===== src/rtl/tracker_sweep_sequencer_pkg.sv =====
// Shared encodings and default timing for the solar tracker calibration sequencer.
package tracker_sweep_sequencer_pkg;

  typedef enum logic [2:0] {
    ST_IDLE = 3'd0,
    ST_HS   = 3'd1,
    ST_HM   = 3'd2,
    ST_VS   = 3'd3,
    ST_VM   = 3'd4,
    ST_FIN  = 3'd5
  } state_e;

  localparam logic [1:0] DIR_STOP = 2'b00;
  localparam logic [1:0] DIR_INC  = 2'b01;
  localparam logic [1:0] DIR_DEC  = 2'b10;

  localparam int unsigned PW_MIN_DEF     = 32'd5000;
  localparam int unsigned PW_LIMIT_DEF   = 32'd25000;
  localparam int unsigned IRR_W_DEF      = 32'd12;
  localparam int unsigned SETTLE_CYC_DEF = 32'd3000000;
  localparam int unsigned RECAL_CYC_DEF  = 32'd600000000;

  function automatic logic is_sweep(input state_e s);
    return (s == ST_HS) || (s == ST_VS);
  endfunction

endpackage


===== src/rtl/tracker_sweep_sequencer_irr_peak_tracker.sv =====
// Tracks the brightest irradiance seen during one axis sweep and the pulse width where it occurred.
module irr_peak_tracker #(
  parameter int unsigned IRR_W  = 12,
  parameter int unsigned PW_MIN = 5000
) (
  input  logic             CLK,
  input  logic             RST,
  input  logic             clr,
  input  logic             sample,
  input  logic [IRR_W-1:0] irr,
  input  logic [31:0]      pw,
  output logic [31:0]      peak_nxt
);

  logic [IRR_W-1:0] best_q, best_d;
  logic [31:0]      peak_q, peak_d;

  // Strictly-greater update so ties keep the earlier, lower position.
  always_comb begin
    best_d = best_q;
    peak_d = peak_q;
    if (clr) begin
      best_d = '0;
      peak_d = 32'(PW_MIN);
    end else if (sample && (irr > best_q)) begin
      best_d = irr;
      peak_d = pw;
    end else begin
      best_d = best_q;
      peak_d = peak_q;
    end
  end

  always_ff @(posedge CLK) begin
    if (RST) begin
      best_q <= '0;
      peak_q <= 32'(PW_MIN);
    end else begin
      best_q <= best_d;
      peak_q <= peak_d;
    end
  end

  assign peak_nxt = peak_d;

endmodule


===== src/rtl/tracker_sweep_sequencer.sv =====
// Calibration sequencer: sweeps H then V servo, returns each to its brightest position.
// Optional ST_AUTO_RECAL_EN: restarts calibration after RECAL_CYC idle cycles.
module tracker_sweep_sequencer
  import tracker_sweep_sequencer_pkg::*;
#(
  parameter int unsigned PW_MIN     = PW_MIN_DEF,
  parameter int unsigned PW_LIMIT   = PW_LIMIT_DEF,
  parameter int unsigned IRR_W      = IRR_W_DEF,
  parameter int unsigned SETTLE_CYC = SETTLE_CYC_DEF
`ifdef ST_AUTO_RECAL_EN
  , parameter int unsigned RECAL_CYC = RECAL_CYC_DEF
`endif
) (
  input  logic             CLK,
  input  logic             RST,
  input  logic             START,
  input  logic [IRR_W-1:0] IRR,
  input  logic             IRR_VALID,
  input  logic [31:0]      PW_H,
  input  logic [31:0]      PW_V,
  output logic [1:0]       DIR_H,
  output logic [1:0]       DIR_V,
  output logic             EN_H,
  output logic             EN_V,
  output logic             ES,
  output logic             MC_H,
  output logic             MC_V,
  output logic [31:0]      PW_MAX_H,
  output logic [31:0]      PW_MAX_V,
  output logic             BUSY,
  output logic             DONE,
  output logic [2:0]       STATE
);

  state_e      state_q, state_d;
  logic [31:0] cnt_q, cnt_d;
  logic [1:0]  dir_h_q, dir_h_d, dir_v_q, dir_v_d;
  logic        en_h_q, en_h_d, en_v_q, en_v_d, es_q, es_d;
  logic        mc_h_q, mc_h_d, mc_v_q, mc_v_d, busy_q, busy_d, done_q, done_d;
  logic [31:0] pw_max_h_q, pw_max_h_d, pw_max_v_q, pw_max_v_d;
  logic        trk_clr, trk_sample;
  logic [31:0] trk_pw, trk_peak_nxt;
  logic        recal_hit;

`ifdef ST_AUTO_RECAL_EN
  logic [31:0] idle_cnt_q, idle_cnt_d;

  always_comb begin
    idle_cnt_d = 32'd0;
    if ((state_q == ST_IDLE) && (state_d == ST_IDLE)) begin
      idle_cnt_d = idle_cnt_q + 32'd1;
    end else begin
      idle_cnt_d = 32'd0;
    end
  end

  always_ff @(posedge CLK) begin
    if (RST) begin
      idle_cnt_q <= 32'd0;
    end else begin
      idle_cnt_q <= idle_cnt_d;
    end
  end

  assign recal_hit = (idle_cnt_q == 32'(RECAL_CYC - 1));
`else
  assign recal_hit = 1'b0;
`endif

  // Next-state and settle counter.
  always_comb begin
    state_d = state_q;
    case (state_q)
      ST_IDLE: begin
        if (START || recal_hit) state_d = ST_HS;
        else                    state_d = ST_IDLE;
      end
      ST_HS: begin
        if (PW_H >= 32'(PW_LIMIT)) state_d = ST_HM;
        else                       state_d = ST_HS;
      end
      ST_HM: begin
        if (cnt_q == 32'(SETTLE_CYC - 1)) state_d = ST_VS;
        else                              state_d = ST_HM;
      end
      ST_VS: begin
        if (PW_V >= 32'(PW_LIMIT)) state_d = ST_VM;
        else                       state_d = ST_VS;
      end
      ST_VM: begin
        if (cnt_q == 32'(SETTLE_CYC - 1)) state_d = ST_FIN;
        else                              state_d = ST_VM;
      end
      ST_FIN:  state_d = ST_IDLE;
      default: state_d = ST_IDLE;
    endcase

    cnt_d = 32'd0;
    if (state_d != state_q) begin
      cnt_d = 32'd0;
    end else if ((state_q == ST_HM) || (state_q == ST_VM)) begin
      cnt_d = cnt_q + 32'd1;
    end else begin
      cnt_d = 32'd0;
    end
  end

  assign trk_clr    = is_sweep(state_d) && (state_d != state_q);
  assign trk_sample = is_sweep(state_q) && IRR_VALID;
  assign trk_pw     = (state_q == ST_VS) ? PW_V : PW_H;

  irr_peak_tracker #(
    .IRR_W  (IRR_W),
    .PW_MIN (PW_MIN)
  ) u_peak (
    .CLK      (CLK),
    .RST      (RST),
    .clr      (trk_clr),
    .sample   (trk_sample),
    .irr      (IRR),
    .pw       (trk_pw),
    .peak_nxt (trk_peak_nxt)
  );

  // Outputs decoded from the next state so they change on the same edge as STATE.
  always_comb begin
    dir_h_d = DIR_STOP;
    dir_v_d = DIR_STOP;
    en_h_d  = 1'b0;
    en_v_d  = 1'b0;
    es_d    = 1'b0;
    mc_h_d  = 1'b0;
    mc_v_d  = 1'b0;
    done_d  = 1'b0;
    busy_d  = (state_d != ST_IDLE);
    case (state_d)
      ST_IDLE: busy_d = 1'b0;
      ST_HS: begin
        en_h_d = 1'b1; dir_h_d = DIR_INC; es_d = 1'b1;
      end
      ST_HM: begin
        en_h_d = 1'b1; dir_h_d = DIR_DEC; mc_h_d = 1'b1;
      end
      ST_VS: begin
        en_h_d = 1'b1; dir_h_d = DIR_DEC; mc_h_d = 1'b1;
        en_v_d = 1'b1; dir_v_d = DIR_INC; es_d   = 1'b1;
      end
      ST_VM: begin
        en_h_d = 1'b1; dir_h_d = DIR_DEC; mc_h_d = 1'b1;
        en_v_d = 1'b1; dir_v_d = DIR_DEC; mc_v_d = 1'b1;
      end
      ST_FIN:  done_d = 1'b1;
      default: busy_d = 1'b0;
    endcase

    if ((state_q == ST_HS) || (state_d == ST_HS)) pw_max_h_d = trk_peak_nxt;
    else                                          pw_max_h_d = pw_max_h_q;
    if ((state_q == ST_VS) || (state_d == ST_VS)) pw_max_v_d = trk_peak_nxt;
    else                                          pw_max_v_d = pw_max_v_q;
  end

  always_ff @(posedge CLK) begin
    if (RST) begin
      state_q    <= ST_IDLE;
      cnt_q      <= 32'd0;
      dir_h_q    <= DIR_STOP;
      dir_v_q    <= DIR_STOP;
      en_h_q     <= 1'b0;
      en_v_q     <= 1'b0;
      es_q       <= 1'b0;
      mc_h_q     <= 1'b0;
      mc_v_q     <= 1'b0;
      busy_q     <= 1'b0;
      done_q     <= 1'b0;
      pw_max_h_q <= 32'(PW_MIN);
      pw_max_v_q <= 32'(PW_MIN);
    end else begin
      state_q    <= state_d;
      cnt_q      <= cnt_d;
      dir_h_q    <= dir_h_d;
      dir_v_q    <= dir_v_d;
      en_h_q     <= en_h_d;
      en_v_q     <= en_v_d;
      es_q       <= es_d;
      mc_h_q     <= mc_h_d;
      mc_v_q     <= mc_v_d;
      busy_q     <= busy_d;
      done_q     <= done_d;
      pw_max_h_q <= pw_max_h_d;
      pw_max_v_q <= pw_max_v_d;
    end
  end

  assign DIR_H    = dir_h_q;
  assign DIR_V    = dir_v_q;
  assign EN_H     = en_h_q;
  assign EN_V     = en_v_q;
  assign ES       = es_q;
  assign MC_H     = mc_h_q;
  assign MC_V     = mc_v_q;
  assign BUSY     = busy_q;
  assign DONE     = done_q;
  assign PW_MAX_H = pw_max_h_q;
  assign PW_MAX_V = pw_max_v_q;
  assign STATE    = state_q;

endmodule


===== config.mk =====
export PLATFORM = ihp-sg13g2
export DESIGN_NAME = tracker_sweep_sequencer
export DESIGN_NICKNAME = d
export VERILOG_FILES = /design/src/rtl/tracker_sweep_sequencer_pkg.sv /design/src/rtl/tracker_sweep_sequencer_irr_peak_tracker.sv /design/src/rtl/tracker_sweep_sequencer.sv
export SDC_FILE = /design/constraint.sdc
export NUM_CORES = 1
export LEC_CHECK = 0
export BUFFER_PORTS_ARGS = -buffer_cell sg13g2_buf_4
export CORE_ASPECT_RATIO = 1.4
export CORE_MARGIN = 24
export CORE_UTILIZATION = 30
export CTS_CLUSTER_SIZE = 7
export DETAILED_ROUTE_END_ITERATION = 8
export GPL_ROUTABILITY_DRIVEN = 0
export PLACE_DENSITY_LB_ADDON = 0.12
export SETUP_SLACK_MARGIN = 0.15
export SYNTH_ARGS = -nofsm -noshare
export SYNTH_HDL_FRONTEND = slang
export SYNTH_SLANG_ARGS = --single-unit

===== constraint.sdc =====
create_clock -name CLK -period 2 [get_ports CLK]
set_clock_uncertainty 0.2 [all_clocks]
set_input_delay 0.1 -clock CLK [delete_from_list [all_inputs] [get_ports CLK]]
set_output_delay 0.1 -clock CLK [all_outputs]
set_load 0.005 [all_outputs]

# Yosys cells after proc, flatten, opt, wreduce, memory -nomap -nowiden
# Cells that the tools add are included.
[word_totals]
elab_cells = 67
input_bits = 80
output_inout_bits = 78
ff_bits = 154
[classes]
bitwise_logic = 2
order_cmp = 3
n_reduce_logical = 18
eq_ne = 11
muxes = 17
addsub = 1
[ops]
columns = ["cell", "n"]
rows = [
  ["32-bit 2-to-1 mux", 3],
  ["32-bit by 15-bit greater-or-equal comparator with 1-bit output, second input constant", 2],
  ["32-bit by 1-bit adder with 32-bit output, second input constant", 1],
  ["32-bit by 22-bit == test with 1-bit output, second input constant", 1],
  ["3-bit case mux with 5 select lines", 1],
  ["3-bit by 2-bit == test with 1-bit output, second input constant", 4],
  ["12-bit greater-than comparator", 1],
  ["3-bit == test, second input constant", 3],
  ["1-bit 2-to-1 mux", 9],
  ["2-bit case mux with 2 select lines", 2],
  ["2-bit OR reduction", 4],
  ["3-bit by 1-bit == test with 1-bit output, second input constant", 2],
  ["3-bit OR reduction", 2],
  ["1-bit logical OR", 5],
  ["5-bit OR reduction", 1],
  ["4-bit OR reduction", 1],
  ["1-bit logical AND", 3],
  ["3-bit logical NOT", 1],
  ["3-bit 2-to-1 mux", 1],
  ["3-bit inequality test", 1],
  ["3-bit nonzero test", 1],
  ["2-bit 2-to-1 mux", 1],
  ["1-bit NOT", 2],
]

# Logic depth before layout (Yosys ltp)
# Gate-level depths: netlist of run 1.
[depth]
depth_word = 7
ltp_mapped = 11
mapped_depth_nobuf = 7

# Hierarchy
# A second synthesis of run 1 with hierarchy kept.
[unflattened]
hier_cells = 925
area_unflattened_um2 = 15993.9
[by_module_without_submodules]
columns = ["mod", "seq_area_each_um2", "area_per_inst_um2", "cells_each", "n_inst"]
rows = [
  ["tracker_sweep_sequencer", 5388.8, 10137.0, 579, 1],
  ["irr_peak_tracker", 2155.5, 5856.9, 346, 1],
]

# Least setup slack after synthesis of run 1
# No wires, ideal clock.
[synth_timing]
kind = "register to register"
start = "register cnt_q[1]"
end = "register cnt_q[29]"
setup_ns = 0.121
period_less_slack_ns = 1.749
n_path_buf = 2
path_stages_with_launch = 10
required_ns = 1.679
arrival_time_ns = 1.429
setup_slack_ns = 0.251
path_cell_list = "dfrbpq_1 > and4_1 > buf_8 > nand3_1 > nor4_2 > and4_1 > buf_8 > nand4_1 > xor2_1 > nor2_2"
[synth_via]
elab_chain_cells = 5
word_cells_on_any_way = 7
classes_between = "add/sub: 1; eq/ne: 2; mux: 3; reduce/logical: 1"
[synth_lines]
columns = ["item", "line_no", "rtl"]
rows = [
  ["start, declared", "tracker_sweep_sequencer.sv:36", "logic [31:0] cnt_q, cnt_d;"],
  ["start signal, assigned", "tracker_sweep_sequencer.sv:179", "cnt_q <= cnt_d;"],
  ["32-bit by 22-bit == test with 1-bit output", "tracker_sweep_sequencer.sv:83, tracker_sweep_sequencer.sv:91", ""],
  ["1-bit 2-to-1 mux", "tracker_sweep_sequencer.sv:83, tracker_sweep_sequencer.sv:91", ""],
  ["3-bit case mux with 5 select lines", "tracker_sweep_sequencer.sv:73", "case (state_q)"],
  ["3-bit inequality test", "tracker_sweep_sequencer.sv:99", "if (state_d != state_q) begin"],
  ["3-bit OR reduction (no line)", "-", ""],
]
# Several ways; a longest one is shown, not always the timed one.
# A chain may end at the register's enable or synchronous reset.

# Final worst setup path of run 1
[layout_timing]
start = "input PW_V[19]"
end = "register pw_max_v_q[10], in the netlist PW_MAX_V[10]"
[layout_via]
elab_chain_cells = 7
word_cells_on_any_way = 10
classes_between = "order compare: 1; eq/ne: 3; mux: 3; reduce/logical: 3"
[layout_lines]
columns = ["item", "line_no", "rtl"]
rows = [
  ["start, declared", "tracker_sweep_sequencer.sv:20", "input logic [31:0] PW_V,"],
  ["32-bit by 15-bit greater-or-equal comparator with 1-bit output *", "tracker_sweep_sequencer.sv:87", "if (PW_V >= 32'(PW_LIMIT)) state_d = ST_VM;"],
  ["3-bit 2-to-1 mux *", "tracker_sweep_sequencer.sv:87", ""],
  ["3-bit case mux with 5 select lines *", "tracker_sweep_sequencer.sv:73", ""],
  ["3-bit by 1-bit == test with 1-bit output / 3-bit by 2-bit == test with 1-bit output (equally long branches)", "tracker_sweep_sequencer_pkg.sv:24, tracker_sweep_sequencer.sv:158", ""],
  ["1-bit logical OR", "tracker_sweep_sequencer_pkg.sv:24", "return (s == ST_HS) || (s == ST_VS);"],
  ["1-bit logical AND", "tracker_sweep_sequencer.sv:108", "assign trk_clr = is_sweep(state_d) && (state_d != state_q);"],
  ["32-bit 2-to-1 mux", "tracker_sweep_sequencer_irr_peak_tracker.sv:22", "if (clr) begin"],
  ["end signal, assigned", "tracker_sweep_sequencer.sv:176", "pw_max_v_q <= 32'(PW_MIN);"],
  ["end signal, assigned", "tracker_sweep_sequencer.sv:190", "pw_max_v_q <= pw_max_v_d;"],
  ["end, declared", "tracker_sweep_sequencer.sv:40", "logic [31:0] pw_max_h_q, pw_max_h_d, pw_max_v_q, pw_max_v_d;"],
]
# Mark *: on every way between the ends. The rest lies on a longest branch, timed or not.

==> results of run 1 <==
==> cell usage after synthesis, types with 5 or more instances <==
cell type,n
dfrbpq_1,154
and2_1,84
mux2_1,70
nand2_1,59
a21o_1,55
nor2_1,42
buf_1,34
a221oi_1,30
inv_1,25
xor2_1,22
nor4_1,19
xnor2_1,18
a21oi_1,16
nand2b_1,15
nand4_1,15
buf_2,14
nor2b_1,13
nand3_1,12
a22oi_1,11
o21ai_1,9
nor3_1,8
buf_8,7
or2_1,6
and3_1,5
and4_1,5
==> report_power, final <==
| group | internal (uW) | switching (uW) | total (uW) |
|---|---|---|---|
| Sequential | 4190 | 14.5 | 4200 |
| Clock | 2380 | 1060 | 3450 |
| Combinational | 316 | 288 | 604 |
==> flip-flops by register name, indices dropped and copies added (netlist names), 2 cells and up <==
name	cells
u_peak.peak_q	32
PW_MAX_V	32
cnt_q	32
DIR_V	2
PW_MAX_H	32
STATE	3
u_peak.best_q	12
DIR_H	2
==> worst register-to-register path, stage by stage, from the launching register on <==
cell and delay, ns:
dfrbpq_2 0.19, and4_1 0.19, nand4_1 0.14, nor4_2 0.20, buf_2 0.13, nand2_2 0.05
nand4_1 0.09, buf_4 0.14, buf_1 0.09, a221oi_1 0.08, a21o_1 0.12
==> layout by cell type, fill, tap and decap left out, types with 16 or more instances in the layout <==
master,netlist,routed
a21o_1,55,55
a221oi_1,30,30
and2_1,84,83
buf_1,34,70
buf_16,0,16
buf_2,14,19
buf_4,4,164
buf_8,7,42
dfrbpq_1,154,150
dlygate4sd3_1,0,64
inv_1,25,31
mux2_1,70,70
nand2_1,59,57
nor2_1,42,41
tiehi,1,154
xnor2_1,18,18
xor2_1,22,22
==> cells by family after synthesis <==
logic type	count (synthesis)
simple gates	295
flops	154
compound gates	121
buf+inv	85
mux	70
xor+xnor	40
other cells	1
==> metal layers <==
layer | share of wire [%] | routed length (microns) | GRT usage (%)
Metal2 | 59 | 20700 | 17.7
Metal3 | 40 | 14000 | 9.52
Metal4 | 1.5 | 542 | 0
Metal5 | 0.020 | 7 | 0
==> how the worst max path moves through the flow <==
stage / startpoint / end / slack (ns) / cells past startpoint
finish: PW_V[19] / PW_MAX_V[10] / 0.18 / 12
global route: PW_V[19] / PW_MAX_V[24] / 0.13 / 12
CTS: cnt_q[14] / PW_MAX_V[22] / 0.15 / 10
detailed placement: PW_V[15] / PW_MAX_V[10] / 0.04 / 10
global placement: PW_V[15] / PW_MAX_V[10] / 0.09 / 10
floorplan: cnt_q[1] / cnt_q[29] / 0.25 / 9
==> layout make-up <==
type | count | share of cell area (%)
Tie cell | 154 | 5.39
Clock inverter | 6 | 0.157
Multi-Input combinational cell | 526 | 29.3
Inverter | 26 | 0.691
Clock buffer | 49 | 7.25
Timing Repair Buffer | 326 | 20.8
Sequential cell | 154 | 36.4
==> through the flow <==
step / hold WS (ns) / cells / util [%] / power (uW)
after floorplan: 0.0551 / 919 / - / 4490
after global placement: 0.0829 / 1105 / 38.4 / 4740
after detailed placement: 0.0850 / 1105 / 38.4 / 4740
after CTS: 0.00483 / 1222 / 43.9 / 8290
after global routing: 0.00185 / 1241 / 44.5 / 8520
final: 0.00446 / 1241 / 44.5 / 8250
==> repair_timing <==
| item | in CTS | in global routing |
|---|---|---|
| hold buffers | 61 | 3 |
| setup endpoints to repair | 22 | 124 |
| hold endpoints to repair | 91 | 2 |
| pin swaps | 1 | 16 |
| gates resized for setup | 3 | 21 |
| setup buffers | 1 | 16 |
==> impl_metrics.tcl, run 1 <==
set metrics [dict create \
    outcome "finished with violations" \
    violations "fanout limit" \
    place_area_sq_um 17900 \
    die_w_microns 233 \
    core.rowCount 67 \
    synth_top_flop_cell "dfrbpq_1" \
    maxCapViolCount 0 \
    dieArea_sq_um 71200 \
    final_nets 1317 \
    hold_depth 4 \
    antenna_found_initial 0 \
    cts_tree "done" \
    area_delta_synth_final_pct 45.1 \
    synthTopCellsByArea "dfrbpq_1, mux2_1, and2_1" \
    crit_path_top_delay_cell "dlygate4sd3_1" \
    clockBufferDepth 3 \
    cts_made_buffers 49 \
    vias 6669 \
    crit_chain "dlygate4sd3_1 > buf_4 > nor4_1 > nand4_1 > nor4_2 > buf_2 > a21oi_1 > nor4_2 > buf_2 > buf_4 > a221oi_1 > a21o_1" \
    p_leak_uw 1.77 \
    tightest_slew_ns 0.451 \
    dpl.hpwl_mm 28.1 \
    clock-sinks 154 \
    synth_compound_area_share_pct 10.3 \
    relSlewSlack_pct 82.0 \
    wl_per_cell_microns 28.4 \
    synth_top_cell_area_share_pct 52.7 \
    port_buffers 157 \
    grt_first_pass_wirelength_mm 52.4 \
    drt_wl_total_mm 35.3 \
    finalWorstSetupSlack_ns 0.177 \
    grt.overflow.total 0 \
    ir_drop_v 0.00567 \
    dr.pass1.iters 4 \
    drv_slew 0 \
    taps 0 \
    finalInstanceArea_sq_um 20800 \
    synth.distinct_cells 33 \
    fin_crit_sh_pct 91.1 \
    drc 0 \
    synthMuxAreaShare_pct 8.88 \
    path_clk_slew_ns 0.03 \
    drt-initial-drc-count 269 \
    core_sq_um 46700 \
    seqCellArea_sq_um 7550 \
    yosys.area_share.simple_pct 18.7 \
    synth_xor_area_share_pct 4.06 \
    cp_top_family "buffers and inverters" \
    r2r_cells 10 \
    routed_via_density 5.37 \
    antenna_cells 0 \
    synth_area_leader_cell "dfrbpq_1" \
    fin_setup_tns_ns 0 \
    n_fill_cell 2797 \
    syn_area_per_cell_sq_um 18.7 \
    track_usage_pct 6.57 \
    clockRootBuffer "buf_8" \
    setup_viol 0 \
    reg2reg_slack_ns 0.27 \
    initial_core_util_pct 30.6 \
    clkLatencyLatePin_ns 0.37 \
    hold-path-endpoint "u_peak.peak_q[31]" \
    r2r-end "PW_MAX_V[28]" \
    antenna_left 0 \
    syn-cell-area_sq_um 14300 \
    rsz0062_at_grt "true" \
    multiInputGateArea_sq_um 6090 \
    grt_pass1_vias 7047 \
    path_class "in -> reg" \
    min_period_ns 1.82 \
    hold_start "PW_V[31]" \
    crit_path_start_kind "input port" \
    grt_start_max_net_pins 17 \
    yosysSeqAreaShare_pct 52.7 \
    htree_levels 5 \
    crit_buf_inv 5 \
    worst_hold_path_type "in -> reg" \
    pin_count 158 \
    power.density_cell_area_nw_per_um2 398 \
    cp-end-kind "flip-flop" \
    max_stage_delay_ns 0.37 \
    yosys_warnings 1 \
    place_ws_ns 0.0397 \
    drive_gt1_share_pct 21.3 \
    max_freq_mhz 549 \
    final-hold-violation-count 0 \
    crit_path_max_fanout 7 \
    cp_data_required_time_ns 2.06 \
    synth_comb_area_leader "simple AND/OR/NAND/NOR gates" \
    drv_fanout 1 \
    ys_ff_latch 154 \
    r2r_start "cnt_q[16]" \
    syn_inst 766 \
    critical_path_arrival_ns 1.88 \
    fp.dieH_microns 306 \
]
Note: power is estimated with default switching activity, not from simulation.
==> run 2: changes to the inputs <==
--- a/config.mk
+++ b/config.mk
@@ -6,7 +6,7 @@
 export NUM_CORES = 1
 export LEC_CHECK = 0
 export BUFFER_PORTS_ARGS = -buffer_cell sg13g2_buf_4
-export CORE_ASPECT_RATIO = 1.4
+export CORE_ASPECT_RATIO = 1.75
 export CORE_MARGIN = 24
 export CORE_UTILIZATION = 30
 export CTS_CLUSTER_SIZE = 7
==> constraint.sdc (replaced) <==
create_clock -name CLK -period 1.95 [get_ports CLK]
set_clock_uncertainty 0.2 [all_clocks]
set_input_delay 0.0975 -clock CLK [delete_from_list [all_inputs] [get_ports CLK]]
set_output_delay 0.0975 -clock CLK [all_outputs]
set_load 0.005 [all_outputs]
==> run 2 against run 1 <==
Against the previous run:
- the flow still finishes with violations (fanout limit)
- largest power group is now the clock network
- largest cell class unchanged
- worst setup slack got worse by 0.0035 ns
- global-route usage increased by 0.23 points
- die area increased by 0.74%
- critical path type unchanged
==> impl_metrics.tcl, run 2 (synthesis results as in run 1) <==
set metrics [dict create \
    outcome "finished with violations" \
    violations "fanout limit" \
    cp_data_required_time_ns 1.92 \
    dr.pass1.iters 4 \
    final_nets 1291 \
    track_usage_pct 6.80 \
    final_core_util_pct 45.3 \
    multiInputGateArea_sq_um 6130 \
    seqCellArea_sq_um 7570 \
    dpl.cell_count 1123 \
    place_area_sq_um 18100 \
    power.density_cell_area_nw_per_um2 466 \
    p_int_uw 8250 \
    clkLatencyLatePin_ns 0.29 \
    relSlewSlack_pct 88.3 \
    worst_hold_path_type "in -> reg" \
    core.rowCount 75 \
    max_stage_delay_ns 0.36 \
    rsz0062_at_grt "true" \
    vias 6541 \
    r2r_cells 9 \
    crit_chain "dlygate4sd3_1 > buf_4 > nor4_1 > a21oi_2 > buf_1 > nor4_1 > nor4_2 > buf_8 > a221oi_1 > buf_4 > a22oi_1" \
    p_sw_share_pct 16.4 \
    finalNonFillerCells 1215 \
    hold_slack_ns 0.0203 \
    ir_drop_v 0.00497 \
    htree_levels 5 \
    clkPwrFrac_pct 50.2 \
    r2r_start "u_peak.best_q[5]" \
    min_period_ns 1.78 \
    drv_fanout 1 \
    pwr-share-seq_pct 43.7 \
    cts_made_buffers 49 \
    antenna_left 0 \
    r2r-end "PW_MAX_H[29]" \
    wl_per_cell_microns 30.1 \
    max_freq_mhz 563 \
    final_common_cell "buf_4" \
    hold_start "PW_H[6]" \
    hold-path-endpoint "u_peak.peak_q[6]" \
    crit_start "PW_H[12]" \
    grt.overflow.total 0 \
    dpl.hpwl_mm 29.7 \
    area_delta_synth_final_pct 47.9 \
    n_fill_cell 2807 \
    path_clk_slew_ns 0.02 \
    crit_path_start_kind "input port" \
    fp.dieH_microns 337 \
    critical_path_arrival_ns 1.74 \
    pin_count 158 \
    combPwrFrac_pct 6.0 \
    maxCapViolCount 0 \
    antenna_cells 0 \
    cts_tree "done" \
    clock-sinks 154 \
    grt_pass1_vias 6799 \
    grt_first_pass_wirelength_mm 52.6 \
    grt_start_max_net_pins 17 \
    crit_path_max_fanout 8 \
    routed_via_density 5.38 \
    clockRootBuffer "buf_16" \
    layout_common_cells "buf_4, tiehi, dfrbpq_1" \
    hold_depth 5 \
    finalInstanceArea_sq_um 21200 \
    antenna_found_initial 0 \
    p_switching_uw 1610 \
    drv_slew 0 \
    drive_gt1_share_pct 24.4 \
    core_sq_um 46700 \
    die_w_microns 213 \
    tightest_slew_ns 0.293 \
    port_buffers 157 \
    fin_crit_sh_pct 91.1 \
    drt_wl_total_mm 36.5 \
    p_leak_uw 1.75 \
    drt-initial-drc-count 345 \
    initial_core_util_pct 30.6 \
    fin_setup_tns_ns 0 \
    final-hold-violation-count 0 \
    taps 0 \
    path_class "in -> reg" \
    setup_viol 0 \
    drc 0 \
    cp-end-kind "flip-flop" \
    reg2reg_slack_ns 0.24 \
    dieArea_sq_um 71800 \
    clockBufferDepth 3 \
    crit_path_top_delay_cell "dlygate4sd3_1" \
]
[run 2: power by group through the flow]
stage / Sequential, uW / Clock (uW) / Combinational, uW
2_1_floorplan: 4340 / 0 / 264
3_3_place_gp: 4340 / 0 / 542
3_5_place_dp: 4340 / 0 / 539
4_1_cts: 4310 / 5020 / 572
5_1_grt: 4320 / 5170 / 649
6_report: 4310 / 4960 / 594
[run 2: cell type report]
cell class	count	share of cell area [%]
flip-flops and latches	154	35.8
multi-input cells	526	29.0
repair buffers	300	18.7
clock buffers	49	10.5
tie cells	154	5.28
inverters	26	0.677
clock inverters	6	0.154
[run 2: how the worst max path moves through the flow]
stage                              end  depth (start not counted)  slack, ns
after floorplan              cnt_q[29]                          9       0.20
after global placement     PW_MAX_V[3]                         11      -0.07
final                     PW_MAX_V[12]                         11       0.17
after global routing      PW_MAX_V[12]                         11       0.09
after detailed placement  PW_MAX_V[12]                         11      -0.06
after CTS                 PW_MAX_V[13]                          8       0.14
[run 2: per-layer routing]
metal   vias up  global-route usage [%]  wire (microns)
Metal2     2911                    19.3           22200
Metal3      105                    8.99           13500
Metal4        0                 0.00610             835
Metal1     3525                       -               -
Metal5        -                       0               0
[run 2: timing repair]
item	CTS	global route
setup buffers	1	11
pin swaps	6	24
hold buffers	24	1
gates resized for setup	11	60
endpoints found under the setup margin	51	134
endpoints found under the hold margin	37	1
[run 2: metrics by stage]
| stage | setup WS [ns] | power [uW] |
|---|---|---|
| CTS | 0.141 | 9900 |
| global placement | -0.0671 | 4880 |
| floorplan | 0.201 | 4600 |
| detailed placement | -0.0570 | 4880 |
| global route | 0.0888 | 10100 |
| finish | 0.174 | 9860 |
[run 2: critical path: cells and delay by family]
kind	cells	cell delay, ns
buffers and inverters	5	0.81
AND/OR/NAND/NOR	3	0.44
AO/OA/AOI/OAI	3	0.38
==> run 3: changes to the inputs <==
--- a/config.mk
+++ b/config.mk
@@ -12,8 +12,9 @@
 export CTS_CLUSTER_SIZE = 7
 export DETAILED_ROUTE_END_ITERATION = 8
 export GPL_ROUTABILITY_DRIVEN = 0
-export PLACE_DENSITY_LB_ADDON = 0.12
+export PLACE_DENSITY = 0.51
 export SETUP_SLACK_MARGIN = 0.15
+export SLEW_MARGIN = 20
 export SYNTH_ARGS = -nofsm -noshare
 export SYNTH_HDL_FRONTEND = slang
 export SYNTH_SLANG_ARGS = --single-unit
==> run 3 against run 2 <==
Against the previous run:
- the flow still finishes with violations (fanout limit)
- cell count decreased by 0.66%
- combinational power decreased by 1%
- clock power about the same
- sequential cell count unchanged
- global-route usage about the same
- sequential share of layout area increased by 0.12 points
- sequential power about the same
- core utilization decreased by 0.18 points
- via count increased by 0.34%
- fmax increased by 1.2%
- wire length decreased by 1.3%
- die area unchanged
- largest cell class unchanged
- highest routed layer unchanged
==> impl_metrics.tcl, run 3 (synthesis results as in run 1) <==
set metrics [dict create \
    die_w_microns 213 \
    clock-sinks 154 \
    core.rowCount 75 \
    setup_viol 0 \
    area_delta_synth_final_pct 47.4 \
    layout_common_cells "buf_4, tiehi, dfrbpq_1" \
    pin_count 158 \
    cp-end-kind "flip-flop" \
    clkPwrFrac_pct 50.2 \
    cts_tree "done" \
    routed_via_density 5.44 \
    drt_wl_total_mm 36.1 \
    fp.dieH_microns 337 \
    violations "fanout limit" \
    taps 0 \
    path_clk_slew_ns 0.02 \
    grt_pass1_vias 6728 \
    relSlewSlack_pct 88.6 \
    dpl.cell_count 1113 \
    p_int_uw 8240 \
    ir_drop_v 0.0154 \
    outcome "finished with violations" \
    drt-initial-drc-count 333 \
    initial_core_util_pct 30.6 \
    clkLatencyLatePin_ns 0.29 \
    maxCapViolCount 0 \
    power.density_cell_area_nw_per_um2 467 \
    track_usage_pct 6.79 \
    core_sq_um 46700 \
    fin_crit_sh_pct 90.0 \
    drv_slew 0 \
    drv_fanout 1 \
    max_freq_mhz 570 \
    dieArea_sq_um 71800 \
    crit_path_start_kind "input port" \
    drive_gt1_share_pct 24.3 \
    clockBufferDepth 3 \
    dr.pass1.iters 4 \
    crit_path_max_fanout 8 \
    pwr-share-seq_pct 43.8 \
    finalNonFillerCells 1207 \
    p_leak_uw 1.76 \
    p_sw_share_pct 16.3 \
    wl_per_cell_microns 29.9 \
    dpl.hpwl_mm 29.1 \
    cp_data_required_time_ns 1.92 \
    htree_levels 5 \
    min_period_ns 1.75 \
    drc 0 \
    place_ws_ns 0.0277 \
    path_class "in -> reg" \
    final_common_cell "buf_4" \
    grt_start_max_net_pins 17 \
    final-hold-violation-count 0 \
    clockRootBuffer "buf_16" \
    cts_made_buffers 49 \
    antenna_found_initial 0 \
    antenna_cells 0 \
    antenna_left 0 \
    rsz0062_at_grt "true" \
    grt.overflow.total 0 \
    n_fill_cell 2771 \
    worst_hold_path_type "in -> reg" \
    p_switching_uw 1600 \
    final_nets 1283 \
    finalWorstSetupSlack_ns 0.195 \
    port_buffers 157 \
    grt_first_pass_wirelength_mm 52.8 \
    combPwrFrac_pct 6.0 \
    fin_setup_tns_ns 0 \
    vias 6563 \
    tightest_slew_ns 0.285 \
    critical_path_arrival_ns 1.73 \
]
[run 3: final cells by class]
type,count,area (sq um),share of cell area (%)
Clock inverter,6,32.7,0.155
Timing Repair Buffer,292,3880,18.4
Multi-Input combinational cell,526,6120,29.0
Tie cell,154,1120,5.30
Inverter,26,143,0.680
Sequential cell,154,7560,35.9
Clock buffer,49,2220,10.5
[run 3: per-layer routing]
metal / wire length, microns / global-route usage [%] / vias up
Metal1: - / - / 3512
Metal2: 21000 / 18.3 / 2971
Metal3: 14500 / 9.75 / 80
Metal4: 563 / 0 / 0
Metal5: 0 / 0 / -
[run 3: worst paths after layout]
check	start	end	slack, ns	depth (start not counted)
hold / removal	PW_H[22]	u_peak.peak_q[22]	0.03	4
hold reg to reg	PW_MAX_H[7]	PW_MAX_H[7]	0.09	2
setup reg to reg	u_peak.best_q[5]	u_peak.best_q[11]	0.23	10
setup / recovery	IRR[7]	PW_MAX_H[28]	0.20	11
[run 3: power groups by stage]
| stage | Combinational, uW | Clock [uW] | Sequential, uW |
|---|---|---|---|
| 2_1_floorplan | 264 | 0 | 4340 |
| 3_3_place_gp | 525 | 0 | 4340 |
| 3_5_place_dp | 522 | 0 | 4340 |
| 4_1_cts | 555 | 5010 | 4310 |
| 5_1_grt | 644 | 5170 | 4320 |
| 6_report | 588 | 4940 | 4310 |
[run 3: metrics by stage]
stage / hold slack, ns / instance area (sq um) / utilization [%] / power (uW)
floorplan: 0.0526 / 15400 / - / 4600
global placement: 0.0693 / 18000 / 38.5 / 4870
detailed placement: 0.0708 / 18000 / 38.5 / 4860
CTS: 0.00359 / 20600 / 44.2 / 9880
global route: 0.00790 / 21100 / 45.2 / 10100
finish: 0.0331 / 21100 / 45.2 / 9840
[run 3: worst max-delay path, cell delays in order]
cell	delay, ns
dlygate4sd3_1	0.36
buf_4	0.08
xor2_1	0.11
nor3_1	0.13
o21ai_1	0.07
o21ai_1	0.12
nand3_1	0.18
buf_8	0.15
buf_16	0.09
mux2_2	0.19
a21o_1	0.13
[run 3: what timing repair did]
action | 4_1_cts | 5_1_grt
endpoints found under the setup margin | 106 | 130
hold buffers | 22 | 0
setup buffers | 1 | 16
pin swaps | 3 | 33
resized for setup | 14 | 75
hold endpoints to repair | 35 | 0
